[src/rtl/xosera_bus_sync_if.sv]
// Host-bus signal bundle between the m68k pin side / core side and xosera_bus_sync.
// slave = the sync block itself, master = whatever drives the pins and consumes strobes.
interface xosera_bus_sync_if #(
  parameter int DATA_W   = 8,
  parameter int REGNUM_W = 4
);
  logic                bus_cs_n_i;
  logic                bus_rd_nwr_i;
  logic                bus_bytesel_i;
  logic [REGNUM_W-1:0] bus_reg_num_i;
  logic [DATA_W-1:0]   bus_data_i;
  logic [DATA_W-1:0]   bus_data_o;
  logic                bus_out_ena_o;
  logic                bus_irq_n_o;
  logic                irq_i;
  logic                wr_strobe_o;
  logic                rd_strobe_o;
  logic [REGNUM_W-1:0] reg_num_o;
  logic                bytesel_o;
  logic [DATA_W-1:0]   wr_data_o;
  logic [DATA_W-1:0]   rd_data_i;
  logic                timeout_o;

  modport slave (
    input  bus_cs_n_i, bus_rd_nwr_i, bus_bytesel_i, bus_reg_num_i, bus_data_i, irq_i, rd_data_i,
    output bus_data_o, bus_out_ena_o, bus_irq_n_o, wr_strobe_o, rd_strobe_o,
           reg_num_o, bytesel_o, wr_data_o, timeout_o
  );

  modport master (
    output bus_cs_n_i, bus_rd_nwr_i, bus_bytesel_i, bus_reg_num_i, bus_data_i, irq_i, rd_data_i,
    input  bus_data_o, bus_out_ena_o, bus_irq_n_o, wr_strobe_o, rd_strobe_o,
           reg_num_o, bytesel_o, wr_data_o, timeout_o
  );
endinterface

[src/rtl/xosera_bus_sync.sv]
// m68k bus front end: synchronises CS/RnW into clk, issues one strobe per CS assertion.
// Optional macro XOSERA_BUS_TIMEOUT_EN forces release of a CS held longer than TIMEOUT_CYC.
module xosera_bus_sync #(
  parameter int DATA_W      = 8,
  parameter int REGNUM_W    = 4,
  parameter int SYNC_STAGES = 2,
  parameter int TIMEOUT_CYC = 1023
) (
  input  logic                    clk,
  input  logic                    reset_n_i,
  xosera_bus_sync_if.slave        bif
);

  if (SYNC_STAGES < 2 || SYNC_STAGES > 4 || TIMEOUT_CYC < 1) begin : g_param_chk
    $error("xosera_bus_sync: SYNC_STAGES must be 2..4 and TIMEOUT_CYC >= 1");
  end

  typedef struct packed {
    logic [REGNUM_W-1:0] reg_num;
    logic                bytesel;
    logic [DATA_W-1:0]   data;
  } bus_req_t;

  typedef enum logic [1:0] {IDLE, RD_FETCH, WAIT_RELEASE} state_t;

  logic [SYNC_STAGES-1:0] cs_sync, rnw_sync;
  logic                   cs_s, rnw_s;
  bus_req_t               pin_q, cap_q;
  state_t                 state, state_nx;
  logic                   wr_stb_q, rd_stb_q, wr_stb_nx, rd_stb_nx;
  logic                   cap_en, fetch_en, cnt_clr, tmo_nx;
  logic [DATA_W-1:0]      rd_q;
  logic                   irq_n_q;

  assign cs_s  = cs_sync[SYNC_STAGES-1];
  assign rnw_s = rnw_sync[SYNC_STAGES-1];

  // Pin drivers follow the raw pins so the bus sees data as soon as the host asks.
  assign bif.bus_out_ena_o = ~bif.bus_cs_n_i & bif.bus_rd_nwr_i;

  // Address/data get a single register: they settle long before cs_s can assert.
  always_ff @(posedge clk or negedge reset_n_i) begin
    if (!reset_n_i) begin
      cs_sync  <= '1;
      rnw_sync <= '1;
      pin_q    <= '0;
    end else begin
      cs_sync  <= {cs_sync[SYNC_STAGES-2:0], bif.bus_cs_n_i};
      rnw_sync <= {rnw_sync[SYNC_STAGES-2:0], bif.bus_rd_nwr_i};
      pin_q    <= {bif.bus_reg_num_i, bif.bus_bytesel_i, bif.bus_data_i};
    end
  end

`ifdef XOSERA_BUS_TIMEOUT_EN
  localparam int CNT_W = $clog2(TIMEOUT_CYC + 1);
  localparam logic [CNT_W-1:0] CNT_MAX = CNT_W'(TIMEOUT_CYC);
  logic [CNT_W-1:0] cnt;
  logic             tmo_q;

  always_ff @(posedge clk or negedge reset_n_i) begin
    if (!reset_n_i)                cnt <= '0;
    else if (cnt_clr)              cnt <= '0;
    else if (state == WAIT_RELEASE) cnt <= cnt + 1'b1;
  end

  always_ff @(posedge clk or negedge reset_n_i) begin
    if (!reset_n_i) tmo_q <= 1'b0;
    else            tmo_q <= tmo_nx;
  end
  assign bif.timeout_o = tmo_q;
`else
  assign bif.timeout_o = 1'b0;
`endif

  always_comb begin
    state_nx  = state;
    wr_stb_nx = 1'b0;
    rd_stb_nx = 1'b0;
    cap_en    = 1'b0;
    fetch_en  = 1'b0;
    cnt_clr   = 1'b0;
    tmo_nx    = 1'b0;
    case (state)
      IDLE: begin
        if (!cs_s) begin
          cap_en = 1'b1;
          if (rnw_s) begin
            rd_stb_nx = 1'b1;
            state_nx  = RD_FETCH;
          end else begin
            wr_stb_nx = 1'b1;
            cnt_clr   = 1'b1;
            state_nx  = WAIT_RELEASE;
          end
        end
      end
      RD_FETCH: begin
        fetch_en = 1'b1;
        cnt_clr  = 1'b1;
        state_nx = WAIT_RELEASE;
      end
      WAIT_RELEASE: begin
        if (cs_s) state_nx = IDLE;
`ifdef XOSERA_BUS_TIMEOUT_EN
        // A stuck CS is released and, if still low, taken as a fresh access.
        else if (cnt == CNT_MAX) begin
          state_nx = IDLE;
          tmo_nx   = 1'b1;
        end
`endif
      end
      default: state_nx = IDLE;
    endcase
  end

  always_ff @(posedge clk or negedge reset_n_i) begin
    if (!reset_n_i) begin
      state    <= IDLE;
      wr_stb_q <= 1'b0;
      rd_stb_q <= 1'b0;
      cap_q    <= '0;
      rd_q     <= '0;
      irq_n_q  <= 1'b1;
    end else begin
      state    <= state_nx;
      wr_stb_q <= wr_stb_nx;
      rd_stb_q <= rd_stb_nx;
      if (cap_en)   cap_q <= pin_q;
      if (fetch_en) rd_q  <= bif.rd_data_i;
      irq_n_q  <= ~bif.irq_i;
    end
  end

  assign bif.wr_strobe_o = wr_stb_q;
  assign bif.rd_strobe_o = rd_stb_q;
  assign bif.reg_num_o   = cap_q.reg_num;
  assign bif.bytesel_o   = cap_q.bytesel;
  assign bif.wr_data_o   = cap_q.data;
  assign bif.bus_data_o  = rd_q;
  assign bif.bus_irq_n_o = irq_n_q;

endmodule

[src/flat_wrapper.sv]
// flat-port wrapper written by rule: the top's interface ports become plain ports
module xosera_bus_sync_flat 
#(
  parameter int DATA_W      = 8,
  parameter int REGNUM_W    = 4,
  parameter int SYNC_STAGES = 2,
  parameter int TIMEOUT_CYC = 1023
)
  (clk, reset_n_i, bif_bus_cs_n_i, bif_bus_rd_nwr_i, bif_bus_bytesel_i, bif_bus_reg_num_i, bif_bus_data_i, bif_irq_i, bif_rd_data_i, bif_bus_data_o, bif_bus_out_ena_o, bif_bus_irq_n_o, bif_wr_strobe_o, bif_rd_strobe_o, bif_reg_num_o, bif_bytesel_o, bif_wr_data_o, bif_timeout_o);
  xosera_bus_sync_if #(.DATA_W(DATA_W), .REGNUM_W(REGNUM_W)) bif_i ();
  input  logic clk;
  input  logic reset_n_i;
  input wire logic [$bits(bif_i.bus_cs_n_i)-1:0] bif_bus_cs_n_i;
  input wire logic [$bits(bif_i.bus_rd_nwr_i)-1:0] bif_bus_rd_nwr_i;
  input wire logic [$bits(bif_i.bus_bytesel_i)-1:0] bif_bus_bytesel_i;
  input wire logic [$bits(bif_i.bus_reg_num_i)-1:0] bif_bus_reg_num_i;
  input wire logic [$bits(bif_i.bus_data_i)-1:0] bif_bus_data_i;
  input wire logic [$bits(bif_i.irq_i)-1:0] bif_irq_i;
  input wire logic [$bits(bif_i.rd_data_i)-1:0] bif_rd_data_i;
  output wire logic [$bits(bif_i.bus_data_o)-1:0] bif_bus_data_o;
  output wire logic [$bits(bif_i.bus_out_ena_o)-1:0] bif_bus_out_ena_o;
  output wire logic [$bits(bif_i.bus_irq_n_o)-1:0] bif_bus_irq_n_o;
  output wire logic [$bits(bif_i.wr_strobe_o)-1:0] bif_wr_strobe_o;
  output wire logic [$bits(bif_i.rd_strobe_o)-1:0] bif_rd_strobe_o;
  output wire logic [$bits(bif_i.reg_num_o)-1:0] bif_reg_num_o;
  output wire logic [$bits(bif_i.bytesel_o)-1:0] bif_bytesel_o;
  output wire logic [$bits(bif_i.wr_data_o)-1:0] bif_wr_data_o;
  output wire logic [$bits(bif_i.timeout_o)-1:0] bif_timeout_o;
  assign bif_i.bus_cs_n_i = bif_bus_cs_n_i;
  assign bif_i.bus_rd_nwr_i = bif_bus_rd_nwr_i;
  assign bif_i.bus_bytesel_i = bif_bus_bytesel_i;
  assign bif_i.bus_reg_num_i = bif_bus_reg_num_i;
  assign bif_i.bus_data_i = bif_bus_data_i;
  assign bif_i.irq_i = bif_irq_i;
  assign bif_i.rd_data_i = bif_rd_data_i;
  assign bif_bus_data_o = bif_i.bus_data_o;
  assign bif_bus_out_ena_o = bif_i.bus_out_ena_o;
  assign bif_bus_irq_n_o = bif_i.bus_irq_n_o;
  assign bif_wr_strobe_o = bif_i.wr_strobe_o;
  assign bif_rd_strobe_o = bif_i.rd_strobe_o;
  assign bif_reg_num_o = bif_i.reg_num_o;
  assign bif_bytesel_o = bif_i.bytesel_o;
  assign bif_wr_data_o = bif_i.wr_data_o;
  assign bif_timeout_o = bif_i.timeout_o;
  xosera_bus_sync #(.DATA_W(DATA_W), .REGNUM_W(REGNUM_W), .SYNC_STAGES(SYNC_STAGES), .TIMEOUT_CYC(TIMEOUT_CYC)) u_core (.clk(clk), .reset_n_i(reset_n_i), .bif(bif_i));
endmodule
[config.mk]
export PLATFORM = ihp-sg13g2
export DESIGN_NAME = xosera_bus_sync_flat
export DESIGN_NICKNAME = d
export VERILOG_FILES = /design/src/rtl/xosera_bus_sync_if.sv /design/src/rtl/xosera_bus_sync.sv /design/src/flat_wrapper.sv
export SDC_FILE = /design/constraint.sdc
export NUM_CORES = 1
export LEC_CHECK = 0
export BUFFER_PORTS_ARGS = -buffer_cell sg13g2_buf_2
export CORE_UTILIZATION = 25
export CTS_CLUSTER_DIAMETER = 60
export CTS_CLUSTER_SIZE = 7
export DETAILED_ROUTE_END_ITERATION = 12
export GPL_TIMING_DRIVEN = 0
export PLACE_DENSITY_LB_ADDON = 0.3
export SETUP_SLACK_MARGIN = 0.3
export SLEW_MARGIN = 0
export SYNTH_ARGS = -nofsm -noshare
export SYNTH_HDL_FRONTEND = slang
export SYNTH_SLANG_ARGS = --single-unit
[constraint.sdc]
create_clock -name clk -period 1 [get_ports clk]
set_input_delay 0.1 -clock clk [delete_from_list [all_inputs] [get_ports clk]]
set_output_delay 0.1 -clock clk [all_outputs]
set_load 0.1 [all_outputs]
# Word level (Yosys, flattened, before mapping)
# Cells that the tools add are included.
dict set report classes {
  mux 13
  n_reduce_logical 2
  n_eq_ne 4
  shifts 0
  addsub 0
  multipliers 0
  magnitude_cmp 0
  bitwise_logic 3
  div_mod_pow 0
}
# cell count
set op_table {}
lappend op_table {{1-bit 2-to-1 mux} 9}
lappend op_table {{2-bit 2-to-1 mux} 3}
lappend op_table {{2-bit case mux with 3 select lines} 1}
lappend op_table {{2-bit by 1-bit equality test with 1-bit output (second input constant)} 1}
lappend op_table {{2-bit equality test (second input constant)} 1}
lappend op_table {{2-bit zero test} 1}
lappend op_table {{2-bit by 1-bit != test with 1-bit output (second input constant)} 1}
lappend op_table {{2-bit != test (second input constant)} 1}
lappend op_table {{1-bit NOT} 2}
lappend op_table {{2-bit AND reduction} 1}
lappend op_table {{1-bit bitwise AND} 1}
dict set report totals {
  regBits 43
  mem_bits_rw 0
  rom_bits 0
  output_inout_bits 26
  elab_cells 35
  mem_count 0
  latchBits 0
}

# Logic depth before layout (Yosys ltp)
dict set report depth {
  depth_word 3
  depth_mapped 4
}

# Least setup slack after synthesis
# No wires, ideal clock.
dict set report synth_path {
  kind {register to register}
  from {reg u_core.state[1]}
  to {reg u_core.cap_q, in the netlist u_core.bif.wr_data_o[0]}
  path_stages_with_launch 4
  required_time_ns 0.874
  path_slack_ns 0.141
  path_buffers 1
  arrival_time_ns 0.733
  setup_time_ns 0.126
  path_cell_list {dfrbpq_1 -> nor3_2 -> buf_8 -> mux2_1}
}
dict set report synth_between {
  elab_chain_len 2
}
# element line
set synth_rtl {}
lappend synth_rtl {{from (decl)} xosera_bus_sync.sv:29} ;# state_t state, state_nx;
lappend synth_rtl {{from (signal assigned)} xosera_bus_sync.sv:125} ;# state <= state_nx;
lappend synth_rtl {{2-bit zero test} xosera_bus_sync.sv:83} ;# case (state)
lappend synth_rtl {{1-bit 2-to-1 mux} xosera_bus_sync.sv:83}
lappend synth_rtl {{to (signal assigned)} xosera_bus_sync.sv:128} ;# if (cap_en) cap_q <= pin_q;
lappend synth_rtl {{to (decl)} xosera_bus_sync.sv:28} ;# bus_req_t pin_q, cap_q;
# No other way between the ends.
# A chain may end at the register's enable or synchronous reset.

# Worst setup path in the final report
dict set report layout_path {
  from {reg u_core.state[1]}
  to {reg u_core.cap_q, in the netlist u_core.bif.wr_data_o[3]}
}
# The elaborated chain is that of the path after synthesis.

==> results_dict.tcl <==
set metrics [dict create \
    hold_violations 0 \
    p_leak_nw 412.0 \
    power_density_nw_per_um2 1255 \
    ys_types 13 \
    min_path_type "input pin to asynchronous set/reset pin" \
    area_growth_syn_to_layout_pct 57.75 \
    coreArea_um2 10050 \
    nFillCells 584 \
    nets 198 \
    synth_top_area_share_pct 79.63 \
    drv_fanout 0 \
    ys_ff_latch 43 \
    die_w_um 137.9 \
    finalSetupViolations 0 \
    drc 0 \
    clk_path_buf_depth 2 \
    holdWs_ns 0.06672 \
    peakVddDrop_v 0.007735 \
    drt_iter0_drc 29 \
    cp_max_fo 8 \
    worstMarginPinSlew_ns 0.2173 \
    synth_nets 107 \
    cts_tree "done" \
    synthTopCellsByArea "dfrbpq_1 (80%), mux2_1 (12%), mux2_2 (2.3%)" \
    clock_latency_ns 0.23 \
    total_power_mw 5.237 \
    syn_inst 81 \
    dieArea_um2 19010 \
    ctsHtreeMaxLevel 3 \
    numPortBuffers 50 \
    antenna_cells 0 \
    slew_headroom_pct 91.33 \
    clk_pin_slew_ns 0.04 \
    overflow 0 \
    synth_area_leader_cell "dfrbpq_1" \
    clock-root-buffer "buf_4" \
    routedWlPerCell_um 29.77 \
    place.gp.congestion 0.5365 \
    dpl.cell_count 139 \
    via_count 891 \
    end_kind "flop" \
    dp_hpwl_um 3819 \
    syn_avg_cell_area_um2 32.66 \
    ys_warn_count 1 \
    wl_um 5209 \
    seq_area_frac_synth_pct 79.63 \
    final.min_clock_period_ns 0.8432 \
    seqCellArea_um2 2148 \
    io_pins 52 \
    tap_cells 0 \
    outcome "finished, final reports clean" \
    max_freq_ghz 1.186 \
    fin_cells 175 \
    grt_pass1_vias 1060 \
    numCtsBuffers 9 \
    critPathLaunchType "flop" \
    dieHeight_um 137.9 \
    rsz0062_at_grt "true" \
    grt_max_degree 9 \
    min_period_over_period_pct 84.32 \
    drive_above_1_share_pct 59.43 \
    drtPass1Iterations 3 \
    multiInputGateArea_um2 471.7 \
    synth_area_um2 2645 \
    vias_per_cell 5.091 \
    row_count 26 \
    arrival_ns 0.96 \
    track_usage_pct 3.992 \
    start_util_pct 26.33 \
    critPathKind "flop to flop" \
    final.setup_skew_ns 0.002125 \
    grt_pass1_wl_um 7862 \
    cp.required_ns 1.11 \
    antenna_found_initial 0 \
    detail-route-antenna-nets 0 \
    clock-sinks 43 \
    maxCapViolCount 0 \
    drv_slew 0 \
]
-- cell type report --
type	instances	area share, %
sequential	43	51.48
timing repair buffer	80	31.17
multi-input combinational	29	11.30
clock buffer	9	3.130
buffer	3	1.304
inverter	5	0.7826
clock inverter	5	0.6522
tie	1	0.1739
-- critical path: stages (launching register included) --
cell	delay, ns
dfrbpq_2	0.20
nor3_2	0.17
buf_8	0.13
buf_16	0.07
mux2_1	0.15
-- timing repair --
| action | 4_1_cts | 5_1_grt |
|---|---|---|
| endpoints found under the hold margin | 16 | 0 |
| pin swaps | 1 | 1 |
| setup endpoints to repair | 65 | 42 |
| setup buffers | 3 | 3 |
| hold buffers | 16 | 0 |
| resized for setup | 59 | 28 |
-- placed cells by master, fill, tap and decap left out --
cell,instances
nor2_2,1
inv_1,7
inv_2,3
buf_4,9
dlygate4sd3_1,16
tielo,1
nor3_2,1
nor2b_2,1
buf_16,2
and2_1,1
buf_2,32
dfrbpq_2,23
nor2b_1,2
mux2_2,3
o21ai_1,2
mux2_1,18
buf_1,4
dfrbpq_1,20
buf_8,29
-- per-layer routing --
layer   share of wire [%]  vias to the layer above  GRT usage (%)  routed length [µm]
Metal1                  -                      489              -                   -
Metal2                 61                      402          10.80                3152
Metal3                 39                        0          5.803                2057
Metal4                  0                        0              0                   0
Metal5                  0                        -              0                   0
-- logic make-up (layout without fill, tap and decap cells) --
logic type      after synthesis  count (layout)  synth area share (%)
buf+inv                       8             102                 2.538
simple gates                  6               6                 2.263
mux                          21              21                 14.61
compound gates                2               2                0.6859
other cells                   1               1                0.2743
flops                        43              43                 79.63
-- registers in the layout (all words and copies together), names as in the netlist --
register / count
u_core.rnw_sync: 2
u_core.cs_sync: 2
u_core.bif.wr_data_o: 8
u_core.state: 2
u_core.bif.bus_data_o: 8
u_core.pin_q: 13
u_core.bif.bus_irq_n_o: 1
u_core.bif.wr_strobe_o: 1
u_core.bif.bytesel_o: 1
u_core.bif.reg_num_o: 4
u_core.bif.rd_strobe_o: 1
-- cells in the mapped netlist, drive strengths merged --
library cell and n:
and2 1, nor2 1, tielo 1, o21ai 2, nor2b 3, mux2 21, dfrbpq 43, nor3 1
buf 3, inv 5
-- power by group --
group | internal [mW] | total [mW] | switching [mW]
logic | 0.704 | 1.69 | 0.988
registers | 2.68 | 2.82 | 0.137
clock network | 0.345 | 0.727 | 0.381
-- per-stage QoR --
stage               util (%)  worst slack [ns]  instance area (µm²)  setup TNS [ns]
floorplan                  -            0.1425                 2673               0
global placement       31.11           0.05638                 3126               0
detailed placement     31.69           -0.2591                 3184          -4.155
CTS                    39.87            0.1567                 4006               0
global route           41.53            0.1249                 4173               0
finish                 41.53            0.1568                 4173               0
-- final timing paths --
| check | start | endpoint | slack, ns | cells after the start |
|---|---|---|---|---|
| hold reg to reg | u_core.rnw_sync[0] | u_core.rnw_sync[1] | 0.20 | 0 |
| max in group asynchronous | reset_n_i | u_core.pin_q[12] | 0.38 | 4 |
| setup / recovery | u_core.state[1] | u_core.bif.wr_data_o[3] | 0.16 | 4 |
| min in group clk | bif_rd_data_i[7] | u_core.bif.bus_data_o[7] | 0.07 | 2 |
| hold / removal | reset_n_i | u_core.pin_q[6] | 0.07 | 1 |
| setup reg to reg | u_core.state[1] | u_core.bif.wr_data_o[3] | 0.16 | 4 |
No activity file was read; power rests on OpenSTA's default activity.
